The PDK used here is IHP SG13G2 with a modified .lib file: the timing, capacitance and power values were changed, while the .lef, .gds and wire RC files are unchanged. All results below are for the modified .lib, and differ from what the original PDK gives.

$ cat src/rtl/serial_word_deserializer.sv
// Receive side of a serial shift path: assembles WIDTH-bit words from a qualified
// bit stream, with per-word bit order, a valid/ready output register and error flags.
`timescale 1ns/1ps
module serial_word_deserializer #(
  parameter int WIDTH = 8,
  parameter int CNT_W = 6
) (
  input  logic             clk,
  input  logic             reset,
  input  logic             serial_in,
  input  logic             bit_valid,
  input  logic             frame_start,
  input  logic             msb_first,
  output logic [WIDTH-1:0] parallel_out,
  output logic             out_valid,
  input  logic             out_ready,
  output logic             busy,
  output logic             frame_err,
  output logic             overrun
);

  typedef enum logic {IDLE, SHIFT} state_t;

  state_t           state_reg;
  logic [WIDTH-1:0] sreg_reg;
  logic [WIDTH-1:0] sreg_next;
  logic [CNT_W-1:0] count_reg;
  logic             order_reg;
  logic             order_next;
  logic             start;
  logic             advance;
  logic             complete;

  // A frame_start always wins, so a start on the last bit restarts rather than completes.
  assign start      = bit_valid & frame_start;
  assign advance    = bit_valid & ~frame_start & (state_reg == SHIFT);
  assign complete   = advance & (count_reg == CNT_W'(WIDTH - 1));
  assign order_next = start ? msb_first : order_reg;
  assign busy       = (state_reg == SHIFT);

  always_comb begin
    sreg_next = sreg_reg;
    if (order_next) begin
      sreg_next = {sreg_reg[WIDTH-2:0], serial_in};
    end else begin
      sreg_next = {serial_in, sreg_reg[WIDTH-1:1]};
    end
  end

  always_ff @(posedge clk or posedge reset) begin
    if (reset) begin
      state_reg    <= IDLE;
      sreg_reg     <= '0;
      count_reg    <= '0;
      order_reg    <= 1'b0;
      parallel_out <= '0;
      out_valid    <= 1'b0;
      frame_err    <= 1'b0;
      overrun      <= 1'b0;
    end else begin
      frame_err <= 1'b0;
      if (start) begin
        frame_err <= (state_reg == SHIFT);
        order_reg <= msb_first;
        sreg_reg  <= sreg_next;
        count_reg <= CNT_W'(1);
        state_reg <= SHIFT;
      end else if (advance) begin
        sreg_reg <= sreg_next;
        if (complete) begin
          count_reg <= '0;
          state_reg <= IDLE;
        end else begin
          count_reg <= count_reg + CNT_W'(1);
        end
      end

      // An accept on the completion edge frees the register for the new word.
      if (complete) begin
        if (!out_valid || out_ready) begin
          parallel_out <= sreg_next;
          out_valid    <= 1'b1;
        end else begin
          overrun <= 1'b1;
        end
      end else if (out_valid && out_ready) begin
        out_valid <= 1'b0;
      end
    end
  end

endmodule
$ cat config.mk
export PLATFORM = ihp-sg13g2
export DESIGN_NAME = serial_word_deserializer
export DESIGN_NICKNAME = d
export VERILOG_FILES = /design/src/rtl/serial_word_deserializer.sv
export SDC_FILE = /design/constraint.sdc
export NUM_CORES = 1
export LEC_CHECK = 0
export BUFFER_PORTS_ARGS = -buffer_cell sg13g2_buf_1
export CAP_MARGIN = 30
export CORE_UTILIZATION = 36
export CTS_BUF_LIST = sg13g2_buf_8
export CTS_CLUSTER_DIAMETER = 150
export DETAILED_ROUTE_END_ITERATION = 6
export LIB_FILES = /design/modified/sg13g2_stdcell_typ_1p20V_25C.lib
export SLEW_MARGIN = 20
export SYNTH_ARGS = -nofsm -noshare
export SYNTH_HDL_FRONTEND = slang
export SYNTH_SLANG_ARGS = --single-unit
$ cat constraint.sdc
create_clock -name clk -period 2.5 [get_ports clk]
set_input_delay 0.25 -clock clk [delete_from_list [all_inputs] [get_ports clk]]
set_output_delay 0.25 -clock clk [all_outputs]
set_load 0.01 [all_outputs]
$ cat ihp-sg13g2_excerpts/config.mk
# Some lines of ihp-sg13g2/config.mk
# The design's config.mk overrides what is set with ?=.
export DONT_USE_CELLS += \
sg13g2_lgcp_1 \
sg13g2_sighold \
sg13g2_slgcp_1 \
sg13g2_dfrbp_2
export IO_PLACER_V ?= Metal2
export IO_PLACER_H ?= Metal3
export CORE_MARGIN ?= 17.5
export PLACE_DENSITY ?= 0.65
export MIN_ROUTING_LAYER    ?= Metal2
export MAX_ROUTING_LAYER    ?= Metal5
$ cat ihp-sg13g2_excerpts/tech.lef
# Some lines of ihp-sg13g2/lef/sg13g2_tech.lef
LAYER Metal1
  TYPE ROUTING ;
  DIRECTION HORIZONTAL ;
  PITCH 0.42 ;
  WIDTH 0.16 ;
END Metal1
LAYER Metal2
  TYPE ROUTING ;
  DIRECTION VERTICAL ;
  PITCH 0.48 ;
  WIDTH 0.20 ;
END Metal2
LAYER Metal3
  TYPE ROUTING ;
  DIRECTION HORIZONTAL ;
  PITCH 0.42 ;
  WIDTH 0.20 ;
END Metal3
LAYER Metal4
  TYPE ROUTING ;
  DIRECTION VERTICAL ;
  PITCH 0.48 ;
  WIDTH 0.20 ;
END Metal4
LAYER Metal5
  TYPE ROUTING ;
  DIRECTION HORIZONTAL ;
  PITCH 0.42 ;
  WIDTH 0.20 ;
END Metal5
# Some lines of ihp-sg13g2/lef/sg13g2_stdcell.lef
SITE CoreSite
  CLASS CORE ;
  SIZE 0.48 BY 3.78 ;
END CoreSite
$ cat ihp-sg13g2_excerpts/setRC.tcl
# Some lines of ihp-sg13g2/setRC.tcl
# kohm/um and pF/um, for estimates until the routed wires are extracted.
set_layer_rc -layer Metal2 -resistance 2.53519E-03 -capacitance 1.69121E-04
set_layer_rc -layer Metal3 -resistance 1.54329E-03 -capacitance 1.82832E-04
set_layer_rc -layer Metal4 -resistance 6.31424E-04 -capacitance 1.66454E-04
set_layer_rc -layer Metal5 -resistance 6.84051E-04 -capacitance 8.57431E-05
set_wire_rc -signal -resistance 2.07259E-03 -capacitance 1.73072E-04
set_wire_rc -clock -resistance 2.48603E-03 -capacitance 1.44812E-04
$ cat ihp-sg13g2_excerpts/modified/cells.lib
/* modified .lib: these are not the original PDK's values */
/* Excerpt of the modified library that the flow read. Cells: for some kinds of gate, the type with
   the most instances after synthesis of the first run. Some cells of the worst setup path after
   layout of the first run are included. Some of that path's arcs have their delay table, with only
   the index points near the path's slews and loads. Where several tables fit an arc's edges, the
   slowest sets its delay; tables that set no delay on this path are left out. The other tables are
   samples, cut to their first index points. Other cells, attributes and tables are omitted. */
/* /design/modified/sg13g2_stdcell_typ_1p20V_25C.lib (modified) */
library (sg13g2_stdcell_typ_1p20V_25C) {
  delay_model : table_lookup;
  capacitive_load_unit (1,pf);
  leakage_power_unit : "1pW";
  time_unit : "1ns";
  voltage_unit : "1V";
  nom_voltage : 1.2;
  power_lut_template (POWER_7x7ds1) {
    variable_1 : input_transition_time;
    variable_2 : total_output_net_capacitance;
  }
  lu_table_template (TIMING_DELAY_7x7ds1) {
    variable_1 : input_net_transition;
    variable_2 : total_output_net_capacitance;
  }
  power_lut_template (passive_POWER_7x1ds1) {
    variable_1 : input_transition_time;
  }
  cell (sg13g2_a21oi_1) {
    area : 9.072;
    cell_leakage_power : 157.978;
    pin (Y) {
      direction : "output";
      function : "!((A1*A2)+B1)";
      timing () {
        related_pin : "A1";
        timing_sense : negative_unate;
        timing_type : combinational;
        cell_rise (TIMING_DELAY_7x7ds1) {
          index_1 ("0.0186, 0.0966");
          index_2 ("0.001, 0.0234");
          values ( \
            "0.0520703, 0.19836", \
            "0.0806391, 0.23439" \
          );
        }
      }
    }
    pin (A1) {
      direction : "input";
      capacitance : 0.00220016;
      rise_capacitance : 0.00217972;
      fall_capacitance : 0.0022206;
    }
    pin (A2) {
      direction : "input";
      capacitance : 0.00222613;
      rise_capacitance : 0.00225995;
      fall_capacitance : 0.00219231;
    }
    pin (B1) {
      direction : "input";
      capacitance : 0.00210115;
      rise_capacitance : 0.00215262;
      fall_capacitance : 0.00204969;
    }
  }
  cell (sg13g2_and2_1) {
    area : 9.072;
    cell_leakage_power : 218.8;
    pin (X) {
      direction : "output";
      function : "(A*B)";
      timing () {
        related_pin : "B";
        timing_sense : positive_unate;
        timing_type : combinational;
        cell_rise (TIMING_DELAY_7x7ds1) {
          index_1 ("0.0966, 0.174");
          index_2 ("0.001, 0.0234");
          values ( \
            "0.0875325, 0.147416", \
            "0.10566, 0.166573" \
          );
        }
      }
    }
    pin (A) {
      direction : "input";
      capacitance : 0.00188149;
      rise_capacitance : 0.00188283;
      fall_capacitance : 0.00188015;
    }
    pin (B) {
      direction : "input";
      capacitance : 0.00187673;
      rise_capacitance : 0.00191623;
      fall_capacitance : 0.00183723;
    }
  }
  cell (sg13g2_and4_1) {
    area : 14.5152;
    pin (X) {
      direction : "output";
      function : "(A*B*C*D)";
      timing () {
        related_pin : "A";
        timing_sense : positive_unate;
        timing_type : combinational;
        cell_rise (TIMING_DELAY_7x7ds1) {
          index_1 ("0.0186, 0.0966, 0.174");
          index_2 ("0.001, 0.0234");
          values ( \
            "0.0978534, 0.169119", \
            "0.12372, 0.195575", \
            "0.144845, 0.21749" \
          );
        }
      }
    }
    pin (A) {
      direction : "input";
      capacitance : 0.00175363;
      rise_capacitance : 0.00174374;
      fall_capacitance : 0.00176352;
    }
    pin (B) {
      direction : "input";
      capacitance : 0.00184688;
      rise_capacitance : 0.00187239;
      fall_capacitance : 0.00182137;
    }
    pin (C) {
      direction : "input";
      capacitance : 0.00184348;
      rise_capacitance : 0.00187588;
      fall_capacitance : 0.00181108;
    }
    pin (D) {
      direction : "input";
      capacitance : 0.00184937;
      rise_capacitance : 0.00188875;
      fall_capacitance : 0.00180998;
    }
  }
  cell (sg13g2_buf_8) {
    area : 23.5872;
    cell_leakage_power : 1253.77;
    pin (X) {
      direction : "output";
      function : "A";
      timing () {
        related_pin : "A";
        timing_sense : positive_unate;
        timing_type : combinational;
        cell_rise (TIMING_DELAY_7x7ds1) {
          index_1 ("0.0186, 0.0966, 0.174");
          index_2 ("0.001, 0.1872");
          values ( \
            "0.0480485, 0.110691", \
            "0.0805635, 0.144218", \
            "0.101717, 0.16706" \
          );
        }
      }
    }
    pin (A) {
      direction : "input";
      capacitance : 0.00650999;
      rise_capacitance : 0.00661873;
      fall_capacitance : 0.00640127;
    }
  }
  cell (sg13g2_dfrbpq_1) {
    area : 48.9888;
    cell_leakage_power : 959.77;
    pin (Q) {
      direction : "output";
      function : "IQ";
      timing () {
        related_pin : "CLK";
        timing_sense : non_unate;
        timing_type : rising_edge;
        cell_rise (TIMING_DELAY_7x7ds1) {
          index_1 ("0.0186, 0.0966");
          index_2 ("0.001, 0.0234");
          values ( \
            "0.209458, 0.296885", \
            "0.259803, 0.348001" \
          );
        }
      }
    }
    pin (CLK) {
      direction : "input";
      capacitance : 0.00216035;
      rise_capacitance : 0.00231609;
      fall_capacitance : 0.00197865;
      internal_power () {
        rise_power (passive_POWER_7x1ds1) {
          index_1 ("0.0186, 0.0966");
          values ( \
            "0.0112677, 0.0108737" \
          );
        }
      }
    }
    pin (D) {
      direction : "input";
      capacitance : 0.0011073;
      rise_capacitance : 0.00109943;
      fall_capacitance : 0.00111518;
    }
    pin (RESET_B) {
      direction : "input";
      capacitance : 0.00396759;
      rise_capacitance : 0.00397534;
      fall_capacitance : 0.00396114;
    }
    ff (IQ,IQN) {
      clear : "RESET_B'";
      clocked_on : "CLK";
      next_state : "D";
    }
  }
  cell (sg13g2_inv_1) {
    area : 5.4432;
    cell_leakage_power : 152.468;
    pin (Y) {
      direction : "output";
      function : "!(A)";
      timing () {
        related_pin : "A";
        timing_sense : negative_unate;
        timing_type : combinational;
        cell_rise (TIMING_DELAY_7x7ds1) {
          index_1 ("0.0186, 0.0966, 0.174");
          index_2 ("0.001, 0.0234, 0.039");
          values ( \
            "0.0193308, 0.0798031, 0.120449", \
            "0.0374434, 0.119736, 0.162001", \
            "0.0464917, 0.151368, 0.198563" \
          );
        }
      }
    }
    pin (A) {
      direction : "input";
      capacitance : 0.00215059;
      rise_capacitance : 0.0021894;
      fall_capacitance : 0.00211178;
    }
  }
  cell (sg13g2_mux2_1) {
    area : 18.144;
    cell_leakage_power : 349.801;
    pin (X) {
      direction : "output";
      function : "(!S*A0)+(S*A1)";
      timing () {
        related_pin : "S";
        timing_sense : negative_unate;
        timing_type : combinational;
        when : "(A0 * !A1)";
        cell_fall (TIMING_DELAY_7x7ds1) {
          index_1 ("0.174, 0.3294, 0.6408");
          index_2 ("0.001, 0.0234");
          values ( \
            "0.197131, 0.264336", \
            "0.228258, 0.295558", \
            "0.273785, 0.34111" \
          );
        }
      }
      internal_power () {
        related_pin : "S";
        rise_power (POWER_7x7ds1) {
          index_1 ("0.0186, 0.0966");
          index_2 ("0.001, 0.0234, 0.039");
          values ( \
            "0.011346, 0.0118217, 0.0118561", \
            "0.0112318, 0.0116834, 0.0117564" \
          );
        }
      }
    }
    pin (A0) {
      direction : "input";
      capacitance : 0.00214102;
      rise_capacitance : 0.00217372;
      fall_capacitance : 0.00210832;
    }
    pin (A1) {
      direction : "input";
      capacitance : 0.00222115;
      rise_capacitance : 0.00225371;
      fall_capacitance : 0.00218859;
    }
    pin (S) {
      direction : "input";
      capacitance : 0.00388874;
      rise_capacitance : 0.00392437;
      fall_capacitance : 0.0038531;
    }
  }
  cell (sg13g2_nand3_1) {
    area : 9.072;
    cell_leakage_power : 139.496;
    pin (Y) {
      direction : "output";
      function : "!(A*B*C)";
      timing () {
        related_pin : "A";
        timing_sense : negative_unate;
        timing_type : combinational;
        cell_rise (TIMING_DELAY_7x7ds1) {
          index_1 ("0.0186, 0.0966");
          index_2 ("0.001, 0.0234");
          values ( \
            "0.0381717, 0.133187", \
            "0.0734484, 0.197228" \
          );
        }
      }
    }
    pin (A) {
      direction : "input";
      capacitance : 0.00195824;
      rise_capacitance : 0.0019827;
      fall_capacitance : 0.00193378;
    }
    pin (B) {
      direction : "input";
      capacitance : 0.00204645;
      rise_capacitance : 0.00211814;
      fall_capacitance : 0.00197477;
    }
    pin (C) {
      direction : "input";
      capacitance : 0.00202584;
      rise_capacitance : 0.00210817;
      fall_capacitance : 0.0019435;
    }
  }
  cell (sg13g2_nor2b_1) {
    area : 9.072;
    cell_leakage_power : 192.782;
    pin (Y) {
      direction : "output";
      function : "!(A+!B_N)";
      timing () {
        related_pin : "B_N";
        timing_sense : positive_unate;
        timing_type : combinational;
        cell_rise (TIMING_DELAY_7x7ds1) {
          index_1 ("0.0186, 0.0966, 0.174");
          index_2 ("0.039, 0.0648, 0.108");
          values ( \
            "0.237325, 0.357503, 0.558847", \
            "0.264915, 0.385215, 0.586536", \
            "0.282499, 0.402886, 0.604335" \
          );
        }
      }
    }
    pin (A) {
      direction : "input";
      capacitance : 0.00286501;
      rise_capacitance : 0.00293743;
      fall_capacitance : 0.00279259;
    }
    pin (B_N) {
      direction : "input";
      capacitance : 0.00222061;
      rise_capacitance : 0.00225021;
      fall_capacitance : 0.00219103;
    }
  }
  cell (sg13g2_o21ai_1) {
    area : 9.072;
    cell_leakage_power : 301.403;
    pin (Y) {
      direction : "output";
      function : "!((A1+A2)*B1)";
      timing () {
        related_pin : "A1";
        timing_sense : negative_unate;
        timing_type : combinational;
        cell_rise (TIMING_DELAY_7x7ds1) {
          index_1 ("0.0186, 0.0966");
          index_2 ("0.001, 0.0234");
          values ( \
            "0.0601573, 0.201264", \
            "0.0858135, 0.230429" \
          );
        }
      }
      internal_power () {
        related_pin : "B1";
        rise_power (POWER_7x7ds1) {
          index_1 ("0.0186, 0.0966");
          index_2 ("0.001, 0.0234, 0.039");
          values ( \
            "0.00277909, 0.00362184, 0.00360933", \
            "0.00252741, 0.00323452, 0.00329847" \
          );
        }
      }
    }
    pin (A1) {
      direction : "input";
      capacitance : 0.00276467;
      rise_capacitance : 0.00284063;
      fall_capacitance : 0.00268871;
    }
    pin (A2) {
      direction : "input";
      capacitance : 0.00273929;
      rise_capacitance : 0.00289258;
      fall_capacitance : 0.002586;
    }
    pin (B1) {
      direction : "input";
      capacitance : 0.0026319;
      rise_capacitance : 0.00270569;
      fall_capacitance : 0.0025581;
    }
  }
  cell (sg13g2_or2_1) {
    area : 9.072;
    cell_leakage_power : 137.874;
    pin (X) {
      direction : "output";
      function : "(A+B)";
      timing () {
        related_pin : "A";
        timing_sense : positive_unate;
        timing_type : combinational;
        cell_rise (TIMING_DELAY_7x7ds1) {
          index_1 ("0.0186, 0.0966");
          index_2 ("0.001, 0.0234, 0.039");
          values ( \
            "0.069331, 0.150479, 0.203902", \
            "0.115042, 0.196834, 0.250322" \
          );
        }
      }
    }
    pin (A) {
      direction : "input";
      capacitance : 0.00160469;
      rise_capacitance : 0.00159855;
      fall_capacitance : 0.00161082;
    }
    pin (B) {
      direction : "input";
      capacitance : 0.00149313;
      rise_capacitance : 0.00152682;
      fall_capacitance : 0.00145943;
    }
  }
  cell (sg13g2_xnor2_1) {
    area : 14.5152;
    cell_leakage_power : 305.784;
    pin (Y) {
      direction : "output";
      function : "!(A^B)";
      timing () {
        related_pin : "A";
        timing_sense : non_unate;
        timing_type : combinational;
        cell_rise (TIMING_DELAY_7x7ds1) {
          index_1 ("0.0186, 0.0966, 0.174");
          index_2 ("0.001, 0.0234, 0.039");
          values ( \
            "0.0685391, 0.234883, 0.348197", \
            "0.103242, 0.275415, 0.389188", \
            "0.124799, 0.310422, 0.425178" \
          );
        }
      }
    }
    pin (A) {
      direction : "input";
      capacitance : 0.00466609;
      rise_capacitance : 0.00469363;
      fall_capacitance : 0.00463854;
    }
    pin (B) {
      direction : "input";
      capacitance : 0.0042233;
      rise_capacitance : 0.00424098;
      fall_capacitance : 0.00420562;
    }
  }
}
(results with the modified .lib)
# After elaboration in Yosys (flattened, before gate mapping)
# Index checks and enable logic that the tools add are counted.
dict set report op_classes {
  addsub 1
  n_eq_ne 2
  n_mux 14
  bitwise 6
  reduce_logical 10
}
# operator n
set op_table {}
lappend op_table {{two-way mux 8 bit} 3}
lappend op_table {{two-way mux 6 bit} 3}
lappend op_table {{two-way mux 1 bit} 8}
lappend op_table {{AND reduction 2 bit} 4}
lappend op_table {{adder 6 x 1 -> 6 bit (second input constant)} 1}
lappend op_table {{== test 6 x 3 -> 1 bit (second input constant)} 1}
lappend op_table {{nonzero test 2 bit} 3}
lappend op_table {{bitwise AND 1 bit} 4}
lappend op_table {{inequality test 2 x 1 -> 1 bit (second input constant)} 1}
lappend op_table {{inverter 1 bit} 2}
lappend op_table {{logical AND 1 bit} 1}
lappend op_table {{logical NOT 1 bit} 1}
lappend op_table {{logical OR 1 bit} 1}
dict set report word_totals {
  register_bits 27
  wordCells 41
}

# Longest topological paths before layout
# Gate-level depths: netlist of the first run.
dict set report depth {
  depth_word 7
  ltp_mapped 6
  depth_no_buf 4
}

# Least setup slack after synthesis of the first run
# OpenSTA, ideal clock, no wires.
dict set report synth_path {
  kind {flip-flop to flip-flop}
  from {register state_reg, in the netlist busy}
  to {register parallel_out[0]}
  setup_ns 0.163
  arrival_ns 0.896
  required_ns 2.337
  path_slack_ns 1.440
  path_stages_with_launch 7
  path_buffers 2
  period_less_slack_ns 1.060
  cell_sequence {dfrbpq_1 > and2_1 > buf_1 > and4_1 > nor2b_1 > buf_8 > mux2_1}
}
dict set report synth_via {
  elab_chain_len 3
}
# item line
set synth_lines {}
lappend synth_lines {{start, declared} 24} ;# state_t state_reg;
lappend synth_lines {{start signal, assigned} 52} ;# state_reg <= IDLE;
lappend synth_lines {{start signal, assigned} 67} ;# state_reg <= SHIFT;
lappend synth_lines {{start signal, assigned} 72} ;# state_reg <= IDLE;
lappend synth_lines {{bitwise AND 1 bit} 36} ;# assign advance = bit_valid & ~frame_start & (state_reg == SHIFT);
lappend synth_lines {{bitwise AND 1 bit} 37} ;# assign complete = advance & (count_reg == CNT_W'(WIDTH - 1));
lappend synth_lines {{AND reduction 2 bit (no line)} -}
lappend synth_lines {{end signal, assigned} 81} ;# parallel_out <= sreg_next;
lappend synth_lines {{end, declared} 14} ;# output logic [WIDTH-1:0] parallel_out,
# Every way passes these cells.
# A chain may end at the register's enable or synchronous reset.

# Worst setup path after layout of the first run
# Ends and elaborated chain as after synthesis.

# Use of the excerpt's cells after synthesis of the first run
# cell n area_um2
set synth_cells_by_type {}
lappend synth_cells_by_type {dfrbpq_1 27 1322.7}
lappend synth_cells_by_type {mux2_1 26 471.7}
lappend synth_cells_by_type {o21ai_1 6 54.4}
lappend synth_cells_by_type {and2_1 5 45.4}
lappend synth_cells_by_type {nor2b_1 4 36.3}
lappend synth_cells_by_type {inv_1 4 21.8}
lappend synth_cells_by_type {nand3_1 3 27.2}
lappend synth_cells_by_type {buf_8 2 47.2}
lappend synth_cells_by_type {a21oi_1 2 18.1}
lappend synth_cells_by_type {and4_1 1 14.5}
lappend synth_cells_by_type {xnor2_1 1 14.5}
lappend synth_cells_by_type {or2_1 1 9.1}
lappend synth_cells_by_type {{types not in the excerpt (7)} 12 110.6}
lappend synth_cells_by_type {{all cells} 94 2193.6}

# Cell delays on the worst setup path of the routed design of the first run
# Loads are pin plus wire capacitance. Wire resistance can move a delay away from a plain table lookup.
dict set report layout_path_start {
  kind {flip-flop to flip-flop}
  launch_clk_at_ns 0.1156
}
# cell arc edge_in_out wire_delay_in_ns input_transition_ns fanout output_load_pF arc_delay_ns
set layout_arcs {}
lappend layout_arcs {dfrbpq_1 {CLK to Q} {rise to rise} 0.0000 0.0223 4 0.0164 0.2720}
lappend layout_arcs {and2_1 {B to X} {rise to rise} 0.0003 0.1002 7 0.0213 0.1424}
lappend layout_arcs {and4_1 {A to X} {rise to rise} 0.0002 0.0832 5 0.0176 0.1721}
lappend layout_arcs {nor2b_1 {B_N to Y} {rise to rise} 0.0002 0.0813 8 0.0448 0.2860}
lappend layout_arcs {mux2_1 {S to X} {rise to fall} 0.0004 0.3048 1 0.0045 0.2340}
dict set report layout_capture {
  arrival_ns 1.2234
  required_ns 2.4569
  path_slack_ns 1.2335
}

(results with the modified .lib)
==> results of run 1 <==
## Yosys cell counts (all sizes together)
cell	count
dfrbpq	27
mux2	26
o21ai	6
and2	5
buf	4
inv	4
nor2b	4
nand3	3
nor2	3
a21oi	2
nand4	2
nor3	2
a21o	1
a22oi	1
and4	1
nand2	1
or2	1
xnor2	1
## worst max-delay path, delay by kind of cell, from the launching register on
kind	cells	cell delay [ns]
flip-flops	1	0.27
AND/OR/NAND/NOR	3	0.60
multiplexers	1	0.23
## report_power, final
group          switching (µW)  internal [µW]
clock                    83.4            193
sequential               36.7            746
combinational            61.7            130
## metrics by stage
| step | power (µW) | worst slack (ns) | hold slack (ns) | std cells |
|---|---|---|---|---|
| 2_1_floorplan | 929.8 | 1.440 | 0.3304 | 94 |
| 4_1_cts | 1264 | 1.202 | 0.3378 | 119 |
| 3_5_place_dp | 983.2 | 1.117 | 0.3614 | 113 |
| 6_report | 1252 | 1.234 | 0.3394 | 119 |
| 5_1_grt | 1311 | 1.108 | 0.3460 | 119 |
| 3_3_place_gp | 979.6 | 1.177 | 0.3540 | 113 |
## worst max-delay path by stage
| stage | startpoint | end | slack [ns] | cells past startpoint |
|---|---|---|---|---|
| 6_report | busy$_DFFE_PP0P_ | parallel_out[0]$_DFFE_PP0P_ | 1.23 | 4 |
| 5_1_grt | busy$_DFFE_PP0P_ | parallel_out[0]$_DFFE_PP0P_ | 1.11 | 4 |
| 4_1_cts | busy$_DFFE_PP0P_ | parallel_out[0]$_DFFE_PP0P_ | 1.20 | 4 |
| 3_5_place_dp | bit_valid | parallel_out[0]$_DFFE_PP0P_ | 1.12 | 5 |
| 3_3_place_gp | bit_valid | parallel_out[0]$_DFFE_PP0P_ | 1.18 | 5 |
| 2_1_floorplan | busy$_DFFE_PP0P_ | parallel_out[0]$_DFFE_PP0P_ | 1.44 | 6 |
## cell type report
class	count	area [µm²]
inverter	4	21.77
timing repair buffer	23	166.9
sequential	27	1323
fill	365	3456
clock buffer	5	117.9
clock inverter	1	5.443
multi-input combinational	59	787.5
## cell families after synthesis
logic type | after synthesis | share of synthesized area (%)
simple gates | 22 | 9.347
compound gates | 10 | 4.382
mux | 26 | 21.51
flops | 27 | 60.30
xor+xnor | 1 | 0.6617
buf+inv | 8 | 3.805
## metal layers
metal	up-vias	GRT usage, %	wire (µm)
Metal1	399	-	-
Metal2	306	10.48	1789
Metal3	0	5.583	1340
Metal4	0	0	0
Metal5	-	0	0
==> flow_metrics.py, run 1 <==
metrics = {
    "floorplan": {
        "core_area_mm2": 0.005879,
        "rows": 20,
        "tapCellCount": 0,
        "die_w_um": 113.1,
        "die-area_mm2": 0.01278,
        "fp.dieH_um": 113.1,
        "io_pins": 19,
        "start_util_pct": 37.31,
    },
    "run": {
        "maxCapViolations": 0,
    },
    "run_status": {
        "status": "finished clean",
    },
    "critical_path": {
        "cp-start-kind": "flop",
        "endpoint_kind": "flop",
        "ff2ff_setup_slack_ns": 1.23,
        "reg2reg_depth": 4,
        "worstPathArrival_ns": 1.22,
        "crit_fanout": 8,
        "r2r-start": "busy$_DFFE_PP0P_",
        "worstSetupPathType": "flop to flop",
        "path_cells": "and2_1 -> and4_1 -> nor2b_1 -> mux2_1",
        "worstPathRequired_ns": 2.46,
        "r2r_end": "parallel_out[0]$_DFFE_PP0P_",
        "slowest_delay_ns": 0.29,
        "cpMaxStageDelayCell": "nor2b_1",
    },
    "layout": {
        "utilization_pct": 41.20,
        "area_growth_pct": 10.42,
        "antenna_cells": 0,
        "design_area_mm2": 0.002422,
        "final_nets": 127,
        "mostFrequentLayoutCell": "dfrbpq_1",
        "final_cell_mix": "dfrbpq_1, mux2_1, buf_1",
        "drive_above_1_share_pct": 5.042,
    },
    "timing": {
        "rsz0062_at_grt": "no",
        "drv_fanout": 0,
        "min_period_ns": 1.266,
        "finalCritPeriodShare_pct": 50.66,
        "tightest_slew_ns": 0.3048,
        "relSlewSlack_pct": 87.84,
        "fmax_mhz": 789.6,
        "hold_viol_final": 0,
        "skew_ns": 0.001767,
        "slew_viol_final": 0,
        "finalSetupViolCount": 0,
        "setup_tns_ns": 0,
    },
    "power": {
        "vdd_ir_drop_max_v": 0.001243,
        "p_leak_uw": 0.3205,
        "power_density_mw_per_mm2": 516.8,
    },
    "synthesis": {
        "ys_seq_elements": 27,
        "yosys.area.top_type": "dfrbpq_1",
        "synth_seq_area_share_pct": 60.30,
        "synth_cells": 94,
        "synth_area_leaders": "dfrbpq_1, mux2_1, o21ai_1, buf_8, and2_1",
        "avgSynthCellArea_um2": 23.34,
        "synth_area_mm2": 0.002194,
        "ys_types": 19,
        "yosysWarnings": 1,
        "synth_top_area_share_pct": 60.30,
        "synthesis.nets": 101,
    },
    "min_path": {
        "holdPathStages": 2,
        "min_to": "order_reg$_DFF_PP0_",
        "hp-class": "input pin to flop",
        "hold_start": "msb_first",
    },
    "clock_network": {
        "cts_buffer_depth": 2,
        "cts_buffers": 5,
        "clock-sinks": 27,
        "clk_latency_ns": 0.12,
        "h-tree-depth": 2,
        "ctsResizeCount": 0,
        "path_clk_slew_ns": 0.02,
        "cts_tree": "built",
        "cts-root-buf": "buf_8",
        "postCtsSetupRepairBufs": 0,
        "cts_hold_buffers": 0,
    },
    "global_route": {
        "grt.total_usage_pct": 3.868,
        "grt_pass1_wl_mm": 5.184,
        "antenna_found_initial": 0,
        "grt_max_degree": 9,
        "grt_pass1_vias": 791,
        "overflow": 0,
    },
    "placement": {
        "dpl.hpwl_mm": 2.382,
        "place_area_mm2": 0.002299,
        "place_congestion": 0.4708,
        "io_buffer_count": 18,
    },
    "route": {
        "wire_per_inst_um": 26.29,
        "drtAntennaViolNets": 0,
        "drc": 0,
        "vias_per_cell": 5.924,
        "drtIter0Drc": 59,
        "first_pass_iters": 3,
        "vias": 705,
        "routed_wl_mm": 3.129,
    },
}
Power figures use the tool's default switching activity.
==> run 2: changes to the inputs <==
--- a/config.mk
+++ b/config.mk
@@ -5,6 +5,7 @@
 export SDC_FILE = /design/constraint.sdc
 export NUM_CORES = 1
 export LEC_CHECK = 0
+export ABC_AREA = 1
 export BUFFER_PORTS_ARGS = -buffer_cell sg13g2_buf_1
 export CAP_MARGIN = 30
 export CORE_UTILIZATION = 36
==> constraint.sdc (replaced) <==
create_clock -name clk -period 1.1 [get_ports clk]
set_input_delay 0.11 -clock clk [delete_from_list [all_inputs] [get_ports clk]]
set_output_delay 0.11 -clock clk [all_outputs]
set_load 0.01 [all_outputs]
(results with the modified .lib)
==> flow_metrics.py, run 2 <==
metrics = {
    "route": {
        "drtIter0Drc": 68,
        "routed_wl_mm": 3.746,
        "wl_metal4_um": 58,
        "drtAntennaViolNets": 0,
        "drc": 0,
        "wl_metal3_mm": 1.705,
        "vias_per_cell": 5.603,
        "first_pass_iters": 6,
        "wl_metal2_mm": 1.975,
        "vias": 1059,
        "wire_per_inst_um": 19.82,
    },
    "floorplan": {
        "die_w_um": 115.4,
        "start_util_pct": 38.61,
        "io_pins": 19,
        "core_area_mm2": 0.006024,
        "fp.dieH_um": 115.4,
        "rows": 20,
        "die-area_mm2": 0.01331,
        "tapCellCount": 0,
    },
    "clock_network": {
        "clock-sinks": 27,
        "h-tree-depth": 2,
        "cts_buffer_depth": 2,
        "path_clk_slew_ns": 0.02,
        "cts_hold_buffers": 0,
        "clk_latency_ns": 0.12,
        "cts_tree": "built",
        "cts-root-buf": "buf_8",
        "cts_buffers": 5,
    },
    "global_route": {
        "grt_max_degree": 9,
        "grt.total_usage_pct": 4.138,
        "grt_pass1_wl_mm": 6.249,
        "antenna_found_initial": 0,
        "overflow": 0,
        "grt_pass1_vias": 1071,
    },
    "timing": {
        "fmax_mhz": 1007,
        "drv_fanout": 0,
        "min_period_ns": 0.9930,
        "rsz0062_at_grt": "no",
        "slew_viol_final": 0,
        "finalCritPeriodShare_pct": 90.27,
        "fin_ws_ns": 0.1070,
        "tightest_slew_ns": 0.1833,
        "setup_tns_ns": 0,
        "relSlewSlack_pct": 92.69,
        "skew_ns": 0.001922,
        "finalSetupViolCount": 0,
        "hold_viol_final": 0,
    },
    "min_path": {
        "hp-class": "input pin to flop",
    },
    "synthesis": {
        "synth_mux_area_share_pct": 0,
        "synth_ff_type": "dfrbpq_1",
        "synth_seq_area_share_pct": 56.87,
        "yosys.area.top_type": "dfrbpq_1",
        "yosysWarnings": 1,
        "yosysMostFrequentCell": "nor2_1",
        "ys_seq_elements": 27,
        "synth_comb_area_leader": "simple AND/OR/NAND/NOR gates",
        "ys_types": 18,
        "synthesis.nets": 160,
        "synth_top_area_share_pct": 56.87,
        "synth_area_mm2": 0.002326,
        "synth_cells": 153,
        "synth_compound_area_share_pct": 6.707,
        "synthTopCellsByCount": "nor2_1, dfrbpq_1, inv_1, nor3_1, o21ai_1",
        "yosys.area_share.simple_pct": 28.71,
        "avgSynthCellArea_um2": 15.20,
        "synthXorXnorAreaFrac_pct": 0.6240,
        "synth_area_leaders": "dfrbpq_1, nor2_1, nor3_1, inv_1, o21ai_1",
    },
    "layout": {
        "drive_above_1_share_pct": 8.466,
        "utilization_pct": 44.40,
        "final_nets": 197,
        "final_cell_mix": "nor2_1, buf_1, dfrbpq_1",
        "fillers": 389,
        "register_area_mm2": 0.001323,
        "mostFrequentLayoutCell": "nor2_1",
        "antenna_cells": 0,
        "multi_input_area_um2": 845.5,
        "area_growth_pct": 14.98,
    },
    "placement": {
        "dpl_worst_slack_ns": 0.03689,
        "dpl.hpwl_mm": 2.930,
        "io_buffer_count": 18,
        "place_congestion": 0.4686,
    },
    "critical_path": {
        "endpoint_kind": "flop",
        "cp-start-kind": "flop",
        "worstPathRequired_ns": 1.06,
        "worstSetupPathType": "flop to flop",
        "crit_fanout": 6,
        "worstPathArrival_ns": 0.95,
    },
    "run": {
        "maxCapViolations": 0,
    },
    "run_status": {
        "status": "finished clean",
    },
    "power": {
        "power_density_mw_per_mm2": 1066,
        "vdd_ir_drop_max_v": 0.008951,
        "p_leak_uw": 0.3110,
    },
}
-- run 2: cell types whose count changed in the layout (fill, tap and decap cells not counted), moves of 6 or more --
cell,change
nor3_1,+12
o21ai_1,+6
nand2_1,+9
mux2_1,-26
buf_1,+7
nor2b_1,+6
nor2_1,+35
inv_1,+20
-- run 2: layout make-up --
| cell class | count | share of cell area (%) |
|---|---|---|
| Clock buffer | 5 | 4.410 |
| Clock inverter | 1 | 0.2035 |
| Inverter | 27 | 5.834 |
| Multi-Input combinational cell | 98 | 31.61 |
| Sequential cell | 27 | 49.46 |
| Timing Repair Buffer | 31 | 8.480 |
-- run 2: logic make-up after synthesis --
group | Yosys count
AND/OR/NAND/NOR | 80
buffers and inverters | 28
flip-flops | 27
AO/OA/AOI/OAI | 17
XOR/XNOR | 1
-- run 2: per-stage QoR --
step	hold slack (ns)	cell area [µm²]	power, µW	cells
2_1_floorplan	0.2525	2326	2056	153
3_3_place_gp	0.3173	2527	2212	181
3_5_place_dp	0.3213	2527	2222	181
4_1_cts	0.1941	2651	2874	187
5_1_grt	0.2207	2674	2981	189
6_report	0.1965	2674	2851	189
-- run 2: metal layers --
layer   track usage, %  share of wire, %  vias up
Metal1               -                 -      577
Metal2           10.15                53      461
Metal3           6.812                46       18
Metal4               0               1.5        3
Metal5               0              0.19        -
-- run 2: worst paths after layout --
| kind | start | to | slack, ns | cells past startpoint |
|---|---|---|---|---|
| worst min-delay path | out_ready | out_valid$_DFFE_PP0P_ | 0.20 | 4 |
| max in group asynchronous | reset | sreg_reg[2]$_DFFE_PP0P_ | 0.52 | 3 |
| worst max-delay path | count_reg[1]$_DFFE_PP0P_ | parallel_out[2]$_DFFE_PP0P_ | 0.11 | 7 |
| worst max register to register | count_reg[1]$_DFFE_PP0P_ | parallel_out[2]$_DFFE_PP0P_ | 0.11 | 7 |
| worst min register to register | busy$_DFFE_PP0P_ | frame_err$_DFF_PP0_ | 0.34 | 2 |
| min in group asynchronous | reset | busy$_DFFE_PP0P_ | 0.35 | 2 |
-- run 2: power by group --
part           switching (µW)  internal, µW
registers                62.8          1670
clock network             203           440
logic                     226           246
-- run 2: worst max-delay path, stage by stage, from the launching register on --
cell and delay (ns):
dfrbpq_1 0.25, inv_1 0.06, nor3_2 0.10, nand2_2 0.10, nor3_2 0.13, buf_2 0.12, nor2_1 0.03, nor2_1 0.05
-- run 2: what timing repair did --
item,CTS,global route
setup buffers,0,2
resized for setup,0,2
endpoints found under the setup margin,0,7
